## config.mk

```make
export PLATFORM = asap7
export DESIGN_NAME = start_window_ctrl
export DESIGN_NICKNAME = d
export VERILOG_FILES = /design/src/rtl/start_ctrl_pkg.sv /design/src/rtl/window_counter.sv /design/src/rtl/start_window_ctrl.sv
export SDC_FILE = /design/constraint.sdc
export NUM_CORES = 1
export LEC_CHECK = 0
export ABC_AREA = 1
export BUFFER_PORTS_ARGS = -buffer_cell BUFx2_ASAP7_75t_R
export CORE_UTILIZATION = 45
export CORNER = TC
export DETAILED_ROUTE_END_ITERATION = 10
export HOLD_SLACK_MARGIN = 12.0
export PLACE_DENSITY_LB_ADDON = 0.12
export SKIP_LAST_GASP = 1
export SYNTH_ARGS = -nofsm -noshare
export SYNTH_HDL_FRONTEND = slang
export SYNTH_SLANG_ARGS = --single-unit
```

## constraint.sdc

```tcl
# times in ps, capacitances in fF
create_clock -name clk -period 220 [get_ports clk]
set_input_delay 22 -clock clk [delete_from_list [all_inputs] [get_ports clk]]
set_output_delay 22 -clock clk [all_outputs]
set_load 0.5 [all_outputs]
```

## src/rtl/start_ctrl_pkg.sv

```systemverilog
// Shared types and defaults for the start-within-window controller.
package start_ctrl_pkg;

  typedef enum logic [1:0] {
    IDLE = 2'd0,
    FIRE = 2'd1,
    WAIT = 2'd2
  } start_ctrl_state_e;

  localparam int START_TIMEOUT_DEF   = 20;
  localparam int START_MAX_RETRY_DEF = 3;
  localparam int START_STATS_W       = 16;

endpackage

```

## src/rtl/window_counter.sv

```systemverilog
// Response-window counter: loads 1 on a start pulse, counts up and holds at TIMEOUT.
module window_counter #(
  parameter int TIMEOUT = 20,
  parameter int CW      = $clog2(TIMEOUT + 1)
) (
  input  logic          clk,
  input  logic          rst,
  input  logic          load,
  input  logic          enable,
  output logic [CW-1:0] count,
  output logic          expired
);

  assign expired = (count == CW'(TIMEOUT));

  // Holding at TIMEOUT keeps the counter from wrapping if the FSM lingers.
  always_ff @(posedge clk) begin
    if (rst) begin
      count <= '0;
    end else if (load) begin
      count <= CW'(1);
    end else if (enable && !expired) begin
      count <= count + CW'(1);
    end
  end

endmodule

```

## src/rtl/start_window_ctrl.sv

```systemverilog
// Issues start pulses, waits a bounded window for done, retries, then reports ok/fail.
// Optional statistics outputs are enabled by defining START_CTRL_STATS_EN.
module start_window_ctrl
  import start_ctrl_pkg::*;
#(
  parameter int TIMEOUT   = START_TIMEOUT_DEF,
  parameter int MAX_RETRY = START_MAX_RETRY_DEF,
  parameter int CW        = $clog2(TIMEOUT + 1),
  parameter int RW        = (MAX_RETRY > 0) ? $clog2(MAX_RETRY + 1) : 1
) (
  input  logic                     clk,
  input  logic                     rst,
  input  logic                     req,
  output logic                     start,
  input  logic                     done,
  output logic                     busy,
  output logic                     ok,
  output logic                     fail,
  output logic [RW-1:0]            retry_cnt
`ifdef START_CTRL_STATS_EN
  ,
  output logic [START_STATS_W-1:0] fail_total,
  output logic [START_STATS_W-1:0] retry_total
`endif
);

  start_ctrl_state_e state;
  start_ctrl_state_e state_next;

  logic          win_load;
  logic          win_en;
  logic          expired;
  logic [CW-1:0] win_count;
  logic          in_window;
  logic          ok_set;
  logic          fail_set;
  logic          retry_fire;
  logic          retry_clear;

  window_counter #(
    .TIMEOUT (TIMEOUT),
    .CW      (CW)
  ) u_window (
    .clk     (clk),
    .rst     (rst),
    .load    (win_load),
    .enable  (win_en),
    .count   (win_count),
    .expired (expired)
  );

  // ok/fail are registered so they land in the cycle IDLE is re-entered.
  always_ff @(posedge clk) begin
    if (rst) begin
      state <= IDLE;
      ok    <= 1'b0;
      fail  <= 1'b0;
    end else begin
      state <= state_next;
      ok    <= ok_set;
      fail  <= fail_set;
    end
  end

  assign in_window = (state == WAIT) && (win_count != '0);

  always_comb begin
    state_next  = state;
    ok_set      = 1'b0;
    fail_set    = 1'b0;
    retry_fire  = 1'b0;
    retry_clear = 1'b0;
    case (state)
      IDLE: begin
        if (req) begin
          state_next  = FIRE;
          retry_clear = 1'b1;
        end
      end
      FIRE: state_next = WAIT;
      WAIT: begin
        // A done on the last window cycle beats the timeout.
        if (in_window && done) begin
          state_next = IDLE;
          ok_set     = 1'b1;
        end else if (expired) begin
          if (retry_cnt < RW'(MAX_RETRY)) begin
            state_next = FIRE;
            retry_fire = 1'b1;
          end else begin
            state_next = IDLE;
            fail_set   = 1'b1;
          end
        end
      end
      default: state_next = IDLE;
    endcase
  end

  always_comb begin
    start    = (state == FIRE);
    busy     = (state != IDLE);
    win_load = (state == FIRE);
    win_en   = (state == WAIT);
  end

  always_ff @(posedge clk) begin
    if (rst) begin
      retry_cnt <= '0;
    end else if (retry_clear) begin
      retry_cnt <= '0;
    end else if (retry_fire) begin
      retry_cnt <= retry_cnt + RW'(1);
    end
  end

`ifdef START_CTRL_STATS_EN
  always_ff @(posedge clk) begin
    if (rst) begin
      fail_total  <= '0;
      retry_total <= '0;
    end else begin
      if (fail_set && (fail_total != '1)) begin
        fail_total <= fail_total + START_STATS_W'(1);
      end
      if (retry_fire && (retry_total != '1)) begin
        retry_total <= retry_total + START_STATS_W'(1);
      end
    end
  end
`endif

endmodule

```

==> flow_summary.toml, run 1 <==
[place]
dpl_cell_area_um2 = 12.2
gp_congestion = 0.503
dp_hpwl_um = 126
port_buffers = 9
dpl_worst_slack_ps = 15.6
place_inst = 131

[setup_path]
critPathMaxStageDelay_ps = 71
path_class = "reg2out"
path_cells = "BUFx3 > NOR2x2 > BUFx2"
cp-start-kind = "flip-flop"
crit_arrival_ps = 181
end_kind = "output port"
cp.required_ps = 198
slowest_stage = "DFFHQNx1"
critPathMaxFanout = 4

[grt]
top_usage_layer = "M2"
grtUsagem3 = 0.0851
grt_use_m4 = 0.0173
grt_overflow_total = 0
grt_pass1_vias = 683
use_m2 = 0.114
grt_pass1_wl_um = 277
track_usage = 0.0500
grt_max_degree = 7

[clock_tree]
cts_buffers = 3
cts-root-buf = "BUFx2"
clk_latency_ps = 40
clockBufferDepth = 2
postCtsSetupBuffers = 0
ctsHtreeMaxLevel = 1
clk_pin_slew_ps = 22
cts.sinks = 11
cts_tree = "done"

[final_layout]
multi_input_area_um2 = 5.74
finish.instance_area_um2 = 12.6
final_cells = 137
fillCellCount = 121
layout_common_cells = "BUFx2 (15), INVx1 (13), NOR2x1 (12)"
diodes = 0
syn_to_final_growth_pct = 22.0
drive_gt1_frac = 0.379
nets = 108
ff_latch_area_um2 = 3.21
final_common_cell = "BUFx2"

[sta]
fmax_mhz = 4920
fin_ws_ps = 16.9
rsz0062_at_grt = "no"
worst_slew_pin_slew_ps = 62.4
fin_worst_skew_ps = 2.43
finalSetupViolCount = 0
min_period_ps = 203
max_slew_margin = 0.805
hold_viol = 0
fin_crit_sh = 0.923
fin_setup_tns_ps = 0
slew_violations = 0

[yosys]
syn-cell-area_um2 = 10.3
ys_seq_area_frac = 0.311
ys_ff_latch = 11
async_flop_share = 0
dominantRegCellSynth = "DFFHQNx1"
synth_cell_types = 24
yosysWarningCount = 1
syn-num-nets = 88
netlist_instances = 84
avgSynthCellArea_um2 = 0.123

[drt]
viasPerCell = 5.02
post-route-drc-count = 0
dr.pass1.iters = 2
vias = 688
drtIter0Drc = 20
routed_wl_um = 150
ant_nets = 0
wire_per_inst_um = 1.09

[hold_path]
hp-class = "in2reg"

[pwr]
peakVddDrop_mv = 5.19
p_leak_nw = 10.7
p_per_area_mw_per_mm2 = 13300

[run_status]
status = "completed"

[floorplanning]
ios = 10
die_h_um = 6.79
dieArea_um2 = 46.1
die_w_um = 6.79
initial_core_util = 0.473
core_um2 = 21.8
rows = 17

[job]
cap_violations = 0
## synth_stat cells, types with 2 or more instances
library cell	count	area share
NAND2x1	5	0.042
OA21x2	2	0.020
INVx1	13	0.055
NOR2x1	12	0.10
INVx4	2	0.017
DFFHQNx1	11	0.31
AOI21x1	8	0.090
INVx2	2	0.011
BUFx6f	3	0.042
NAND3x1	2	0.031
OR3x1	3	0.025
OAI21x1	7	0.079
AND2x2	2	0.017
NAND2x2	2	0.028
## flip-flops by register name, indices dropped and copies added, names as in the netlist
register,cells
fail,1
retry_cnt,2
state,2
ok,1
u_window.count,5
## stage by stage
step                      power, mW   util  hold slack, ps
after floorplan               0.121      -            36.0
after global placement        0.130  0.557            49.2
after detailed placement      0.131  0.557            49.4
after CTS                     0.169  0.578            16.3
after global routing          0.173  0.578            18.2
final                         0.167  0.578            18.4
## routing by layer
layer,wire (µm),vias up
M3,64,27
M5,8,0
M1,-,297
M6,0,0
M4,10,9
M7,0,-
M2,67,355
## worst max-delay path, delay by kind of cell (launching register included)
kind | cells | cell delay (ps)
AND/OR/NAND/NOR | 1 | 16
buffers and inverters | 2 | 53
flip-flops | 1 | 71
## cell type report
type / instances / share of cell area
tap: 34 / 0.0787
clock buffer: 4 / 0.0231
sequential: 11 / 0.255
inverter: 17 / 0.0683
timing repair buffer: 19 / 0.119
multi-input combinational: 52 / 0.456
## power by group
| group | internal [mW] | leakage [nW] | switching [mW] |
|---|---|---|---|
| clock network | 0.0184 | 0.273 | 0.0205 |
| logic | 0.0256 | 8.02 | 0.0325 |
| registers | 0.0650 | 2.43 | 0.00546 |
## final timing paths
path / from / end / slack (ps) / depth (start not counted)
setup / recovery: state[0] / start / 17 / 3
setup reg to reg: state[0] / retry_cnt[0] / 17 / 7
hold / removal: rst / ok / 18 / 3
hold reg to reg: retry_cnt[1] / retry_cnt[1] / 63 / 1
## kinds of logic (layout without fill, tap and decap cells)
logic type,Yosys count,after routing,share of synthesized area
XOR/XNOR,1,1,0.0155
AO/OA/AOI/OAI,19,19,0.209
buffers and inverters,21,40,0.133
AND/OR/NAND/NOR,32,32,0.332
flip-flops,11,11,0.311
## what timing repair did
item,CTS,global route
endpoints found under the hold margin,3,0
resized for setup,0,0
hold buffers,2,0
No activity file was read; power rests on OpenSTA's default activity.
==> run 2: changes to the inputs <==
- SYNTH_HIERARCHICAL: default -> 1
- SYNTH_MINIMUM_KEEP_SIZE: default -> 0
==> run 2 against run 1 <==
  * Area after synthesis is 0.99% lower
  * Clock skew is 0.20 ps lower
  * Die area is 0.71% lower
  * Clock power shrank 1%
  * Count of clock-buffer cells in the layout unchanged
  * Sequential power about the same
  * Core utilization increased by 2.6 points
  * Setup slack got worse by 9.3 ps
  * Critical path depth is 1 higher
  * Total power is 5.4% higher
  * Sequential cell count unchanged
  * Wire length did not move
  * Critical path type unchanged
  * Critical endpoint unchanged
  * Largest power group unchanged
  * Highest routed layer unchanged
==> flow_summary.toml, run 2 <==
[grt]
grt_max_degree = 7
grt_overflow_total = 0
grt_use_m4 = 0.0173
top_usage_layer = "M3"
grtUsagem3 = 0.103
grt_pass1_wl_um = 267
track_usage = 0.0481
grt_pass1_vias = 705
use_m2 = 0.0904

[setup_path]
slowest_stage = "DFFHQNx1"
r2r_slack_ps = 12
end_kind = "output port"
critPathMaxStageDelay_ps = 68
path_class = "reg2out"
crit_top_cell = "BUFx3"
cp-start-kind = "flip-flop"
path_cells = "BUFx3 > NOR2x1 > BUFx3 > BUFx2"
crit_arrival_ps = 190
critPathMaxFanout = 3
cp.required_ps = 198

[sta]
fin_setup_tns_ps = 0
fin_crit_sh = 0.966
fin_worst_skew_ps = 2.23
min_period_ps = 212
hold_viol = 0
slew_violations = 0
worst_slew_pin_slew_ps = 45.8
fin_ws_ps = 7.53
rsz0062_at_grt = "no"
max_slew_margin = 0.857
fmax_mhz = 4710
finalSetupViolCount = 0

[pwr]
p_per_area_mw_per_mm2 = 13600
peakVddDrop_mv = 5.91
p_leak_nw = 11.7

[yosys]
avgSynthCellArea_um2 = 0.122
yosysWarningCount = 33
netlist_instances = 84
yosys-top-cells-count = "INVx1 (12), DFFHQNx1 (11), NAND2x1 (9)"
synth_area_leaders = "DFFHQNx1 (31%), AOI21x1 (8.0%), NAND2x1 (7.7%)"
synth_cell_types = 20
syn-num-nets = 88
dominantRegCellSynth = "DFFHQNx1"
synth_area_leader_cell = "DFFHQNx1"
ys_seq_area_frac = 0.314
ys_ff_latch = 11
netlist.area_leader.share = 0.314
async_flop_share = 0
syn-cell-area_um2 = 10.2
synth.most_common_cell = "INVx1"

[job]
cap_violations = 0

[hold_path]
hp-class = "in2reg"

[floorplanning]
die_w_um = 6.77
rows = 17
core_um2 = 21.6
dieArea_um2 = 45.8
die_h_um = 6.77
ios = 10
initial_core_util = 0.474

[clock_tree]
clockBufferDepth = 2
cts.sinks = 11
cts_tree = "done"
clk_pin_slew_ps = 21
clk_latency_ps = 40
ctsHtreeMaxLevel = 1
cts-root-buf = "BUFx2"
cts_buffers = 3
cts-resized-gates = 0

[drt]
dr.pass1.iters = 2
routed_wl_um = 150
drtIter0Drc = 10
viasPerCell = 4.76
post-route-drc-count = 0
vias = 671
ant_nets = 0
wl_m2_um = 56
wl_m4_um = 8
m3_length_um = 80
wire_per_inst_um = 1.06

[final_layout]
regMostFlops = "u_window/count"
drive_gt1_frac = 0.430
nets = 112
syn_to_final_growth_pct = 27.4
largest_register_ffs = 5
diodes = 0
finish.instance_area_um2 = 13.0
fillCellCount = 128
final_core_util = 0.604
final_common_cell = "BUFx2"
top_regs = "u_window/count (5), retry_cnt (2), state (2)"
layout_common_cells = "BUFx2 (14), INVx1 (12), DFFHQNx1 (11)"

[place]
dpl_worst_slack_ps = 5.96
port_buffers = 9
dpl_cell_area_um2 = 12.7
gp_congestion = 0.468
dp_hpwl_um = 135

[run_status]
status = "completed"
[run 2: cell types whose count changed in the layout (fill, tap and decap cells not counted), sizes merged, moves of 2 or more]
| cell | before | now |
|---|---|---|
| AND2 | 2 | 4 |
| AND3 | 1 | 3 |
| INV | 17 | 19 |
| NAND2 | 7 | 11 |
| OAI21 | 7 | 5 |
| OR3 | 3 | 0 |
[run 2: cell families after synthesis]
| family | after synthesis | share of synthesized area |
|---|---|---|
| AND/OR/NAND/NOR | 37 | 0.402 |
| buffers and inverters | 19 | 0.0999 |
| AO/OA/AOI/OAI | 17 | 0.184 |
| flip-flops | 11 | 0.314 |
[run 2: timing repair]
item	in CTS	in global routing
hold endpoints to repair	3	0
hold buffers	1	0
setup buffers	0	0
[run 2: where the power goes]
group          switching [mW]  internal, mW
sequential            0.00447        0.0659
clock                  0.0200        0.0184
combinational          0.0376        0.0301
total                  0.0621         0.114
[run 2: layer usage]
metal  vias to the layer above  share of wire
M7                           -              0
M6                           0              0
M5                           0          0.033
M4                          10          0.053
M3                          16           0.53
M2                         342           0.37
M1                         303              -
[run 2: final timing paths]
kind,start,endpoint,depth (start not counted)
max,state[0],start,4
min,rst,u_window/count[0],3
min reg2reg,retry_cnt[1],retry_cnt[1],1
max reg2reg,u_window/count[3],retry_cnt[0],6
[run 2: through the flow]
step,hold WS [ps],power [mW],std cells
after CTS,12.8,0.178,141
after floorplan,16.7,0.121,84
after global routing,13.6,0.183,141
final,13.5,0.176,141
after detailed placement,44.8,0.141,136
after global placement,44.9,0.140,136
[run 2: area by class of cell]
cell class	instances	area [µm²]	area share
clock buffer	4	0.292	0.0224
multi-input combinational	54	5.99	0.460
inverter	19	1.02	0.0784
tap	34	0.991	0.0761
sequential	11	3.21	0.246
timing repair buffer	19	1.52	0.116
[run 2: worst max-delay path, delay by kind of cell, from the launching register on]
family / cells / cell delay, ps
buffers and inverters: 3 / 69
and+or+nand+nor: 1 / 14
DFF: 1 / 68
==> run 3: changes to the inputs <==
- ABC_AREA: 1 -> default
==> run 3 against run 2 <==
  * Total power down 30%
  * Via count shrank 8.5%
  * Non-clock buffer count up 6
==> flow_summary.toml, run 3 <==
[floorplanning]
core_um2 = 16.8
rows = 15
initial_core_util = 0.470
dieArea_um2 = 38.4
die_h_um = 6.19
ios = 10
die_w_um = 6.19

[job]
cap_violations = 0

[drt]
drtIter0Drc = 12
dr.pass1.iters = 2
routed_wl_um = 138
post-route-drc-count = 0
wire_per_inst_um = 1.14
ant_nets = 0
viasPerCell = 5.07
vias = 614

[yosys]
syn-cell-area_um2 = 7.92
syn-num-nets = 66
async_flop_share = 0
dominantRegCellSynth = "DFFHQNx1"
netlist.area_leader.share = 0.405
yosys-top-cells-count = "INVx1 (12), DFFHQNx1 (11), AND3x1 (6)"
synth_cell_types = 24
yosysWarningCount = 33
synth_area_leaders = "DFFHQNx1 (41%), AND3x1 (6.6%), INVx1 (6.6%)"
synth_area_leader_cell = "DFFHQNx1"
ys_ff_latch = 11
netlist_instances = 62
ys_seq_area_frac = 0.405
avgSynthCellArea_um2 = 0.128
synth.most_common_cell = "INVx1"

[sta]
fin_hold_ws_ps = 15.4
fmax_mhz = 4560
worst_slew_pin_slew_ps = 40.7
fin_setup_tns_ps = 0
fin_crit_sh = 0.998
min_period_ps = 220
rsz0062_at_grt = "yes"
fin_worst_skew_ps = 2.53
finalSetupViolCount = 0
max_slew_margin = 0.873
hold_viol = 0
slew_violations = 0

[pwr]
p_per_area_mw_per_mm2 = 11000
finalPower_uw = 123
intPower_uw = 90.8
swShare = 0.262
power.share.clock = 0.317
seq_power_share = 0.506
power_frac_comb = 0.176
peakVddDrop_mv = 2.85
p_switching_uw = 32.2
p_leak_nw = 11.4

[clock_tree]
cts_tree = "done"
clk_pin_slew_ps = 22
cts-root-buf = "BUFx2"
cts_buffers = 3
cts.sinks = 11
ctsHtreeMaxLevel = 1
clockBufferDepth = 2
clk_latency_ps = 41

[grt]
grt_overflow_total = 0
grt_pass1_vias = 583
track_usage = 0.0513
grt_pass1_wl_um = 228
grt_max_degree = 7

[place]
gp_congestion = 0.479
port_buffers = 9
dp_hpwl_um = 106

[setup_path]
cp.required_ps = 258
critPathMaxFanout = 5
path_class = "reg2reg"
end_kind = "flip-flop"
cp-start-kind = "flip-flop"
crit_arrival_ps = 257

[final_layout]
multi_input_area_um2 = 4.02
fillCellCount = 87
top_regs = "u_window/count (5), retry_cnt (2), state (2)"
drive_gt1_frac = 0.505
diodes = 0
largest_register_ffs = 5
syn_to_final_growth_pct = 42.0
nets = 96
layout_common_cells = "BUFx2 (15), BUFx3 (14), DFFHQNx1 (11)"
regMostFlops = "u_window/count"
ff_latch_area_um2 = 3.21
final_common_cell = "BUFx2"

[hold_path]
hp-class = "in2reg"

[run_status]
status = "completed"
## run 3: area by class of cell
cell class                      count  area share
Clock buffer                        4      0.0259
Inverter                           15      0.0726
Multi-Input combinational cell     36       0.358
Sequential cell                    11       0.285
Tap cell                           30      0.0778
Timing Repair Buffer               25       0.180
## run 3: stage by stage
stage          utilization  setup slack, ps  cell area (µm²)  instances
2_1_floorplan            -            -11.3             8.03         62
3_3_place_gp         0.625            -3.25             10.5        112
3_5_place_dp         0.625            -3.38             10.5        112
4_1_cts              0.663            0.265             11.2        120
5_1_grt              0.668            -2.02             11.2        121
6_report             0.668            0.484             11.2        121
## run 3: final timing paths
path                       end  cells after the start         startpoint  slack (ps)
setup / recovery  retry_cnt[0]                      5  u_window/count[3]         0.5
hold / removal              ok                      3               done          15
setup reg to reg  retry_cnt[0]                      5  u_window/count[3]         0.5
hold reg to reg   retry_cnt[1]                      1       retry_cnt[1]          66
## run 3: worst max-delay path, cell delays in order, from the launching register on
cell and delay [ps]:
DFFHQNx1 60, BUFx3 23, AND5x2 47, AND5x1 45, AOI211x1 18, OA21x2 21
## run 3: cell families after synthesis
logic type	Yosys count	synth area share
AOI/OAI and AO/OA	11	0.162
xor gates and xnor gates	1	0.0221
buffers and inverters	15	0.0939
DFF	11	0.405
and+or+nand+nor	24	0.317
## run 3: routing by layer
metal | track usage | routed length (µm) | up-vias
M7 | 0 | 0 | -
M6 | 0 | 0 | 0
M5 | 0.0312 | 6 | 0
M4 | 0.0269 | 12 | 9
M3 | 0.0883 | 57 | 23
M2 | 0.109 | 61 | 314
M1 | - | - | 268
## run 3: repair_timing
action | in CTS | in global routing
hold buffers | 1 | 1
setup buffers | 3 | 0
gates resized for setup | 1 | 0
pin swaps | 2 | 2
endpoints found under the setup margin | 1 | 3
endpoints found under the hold margin | 2 | 1
## run 3: power by group through the flow
stage	clock, mW	combinational (mW)	sequential (mW)
floorplan	0	0.0122	0.0658
global placement	0	0.0211	0.0647
detailed placement	0	0.0211	0.0647
CTS	0.0398	0.0215	0.0623
global route	0.0421	0.0226	0.0623
finish	0.0390	0.0217	0.0623
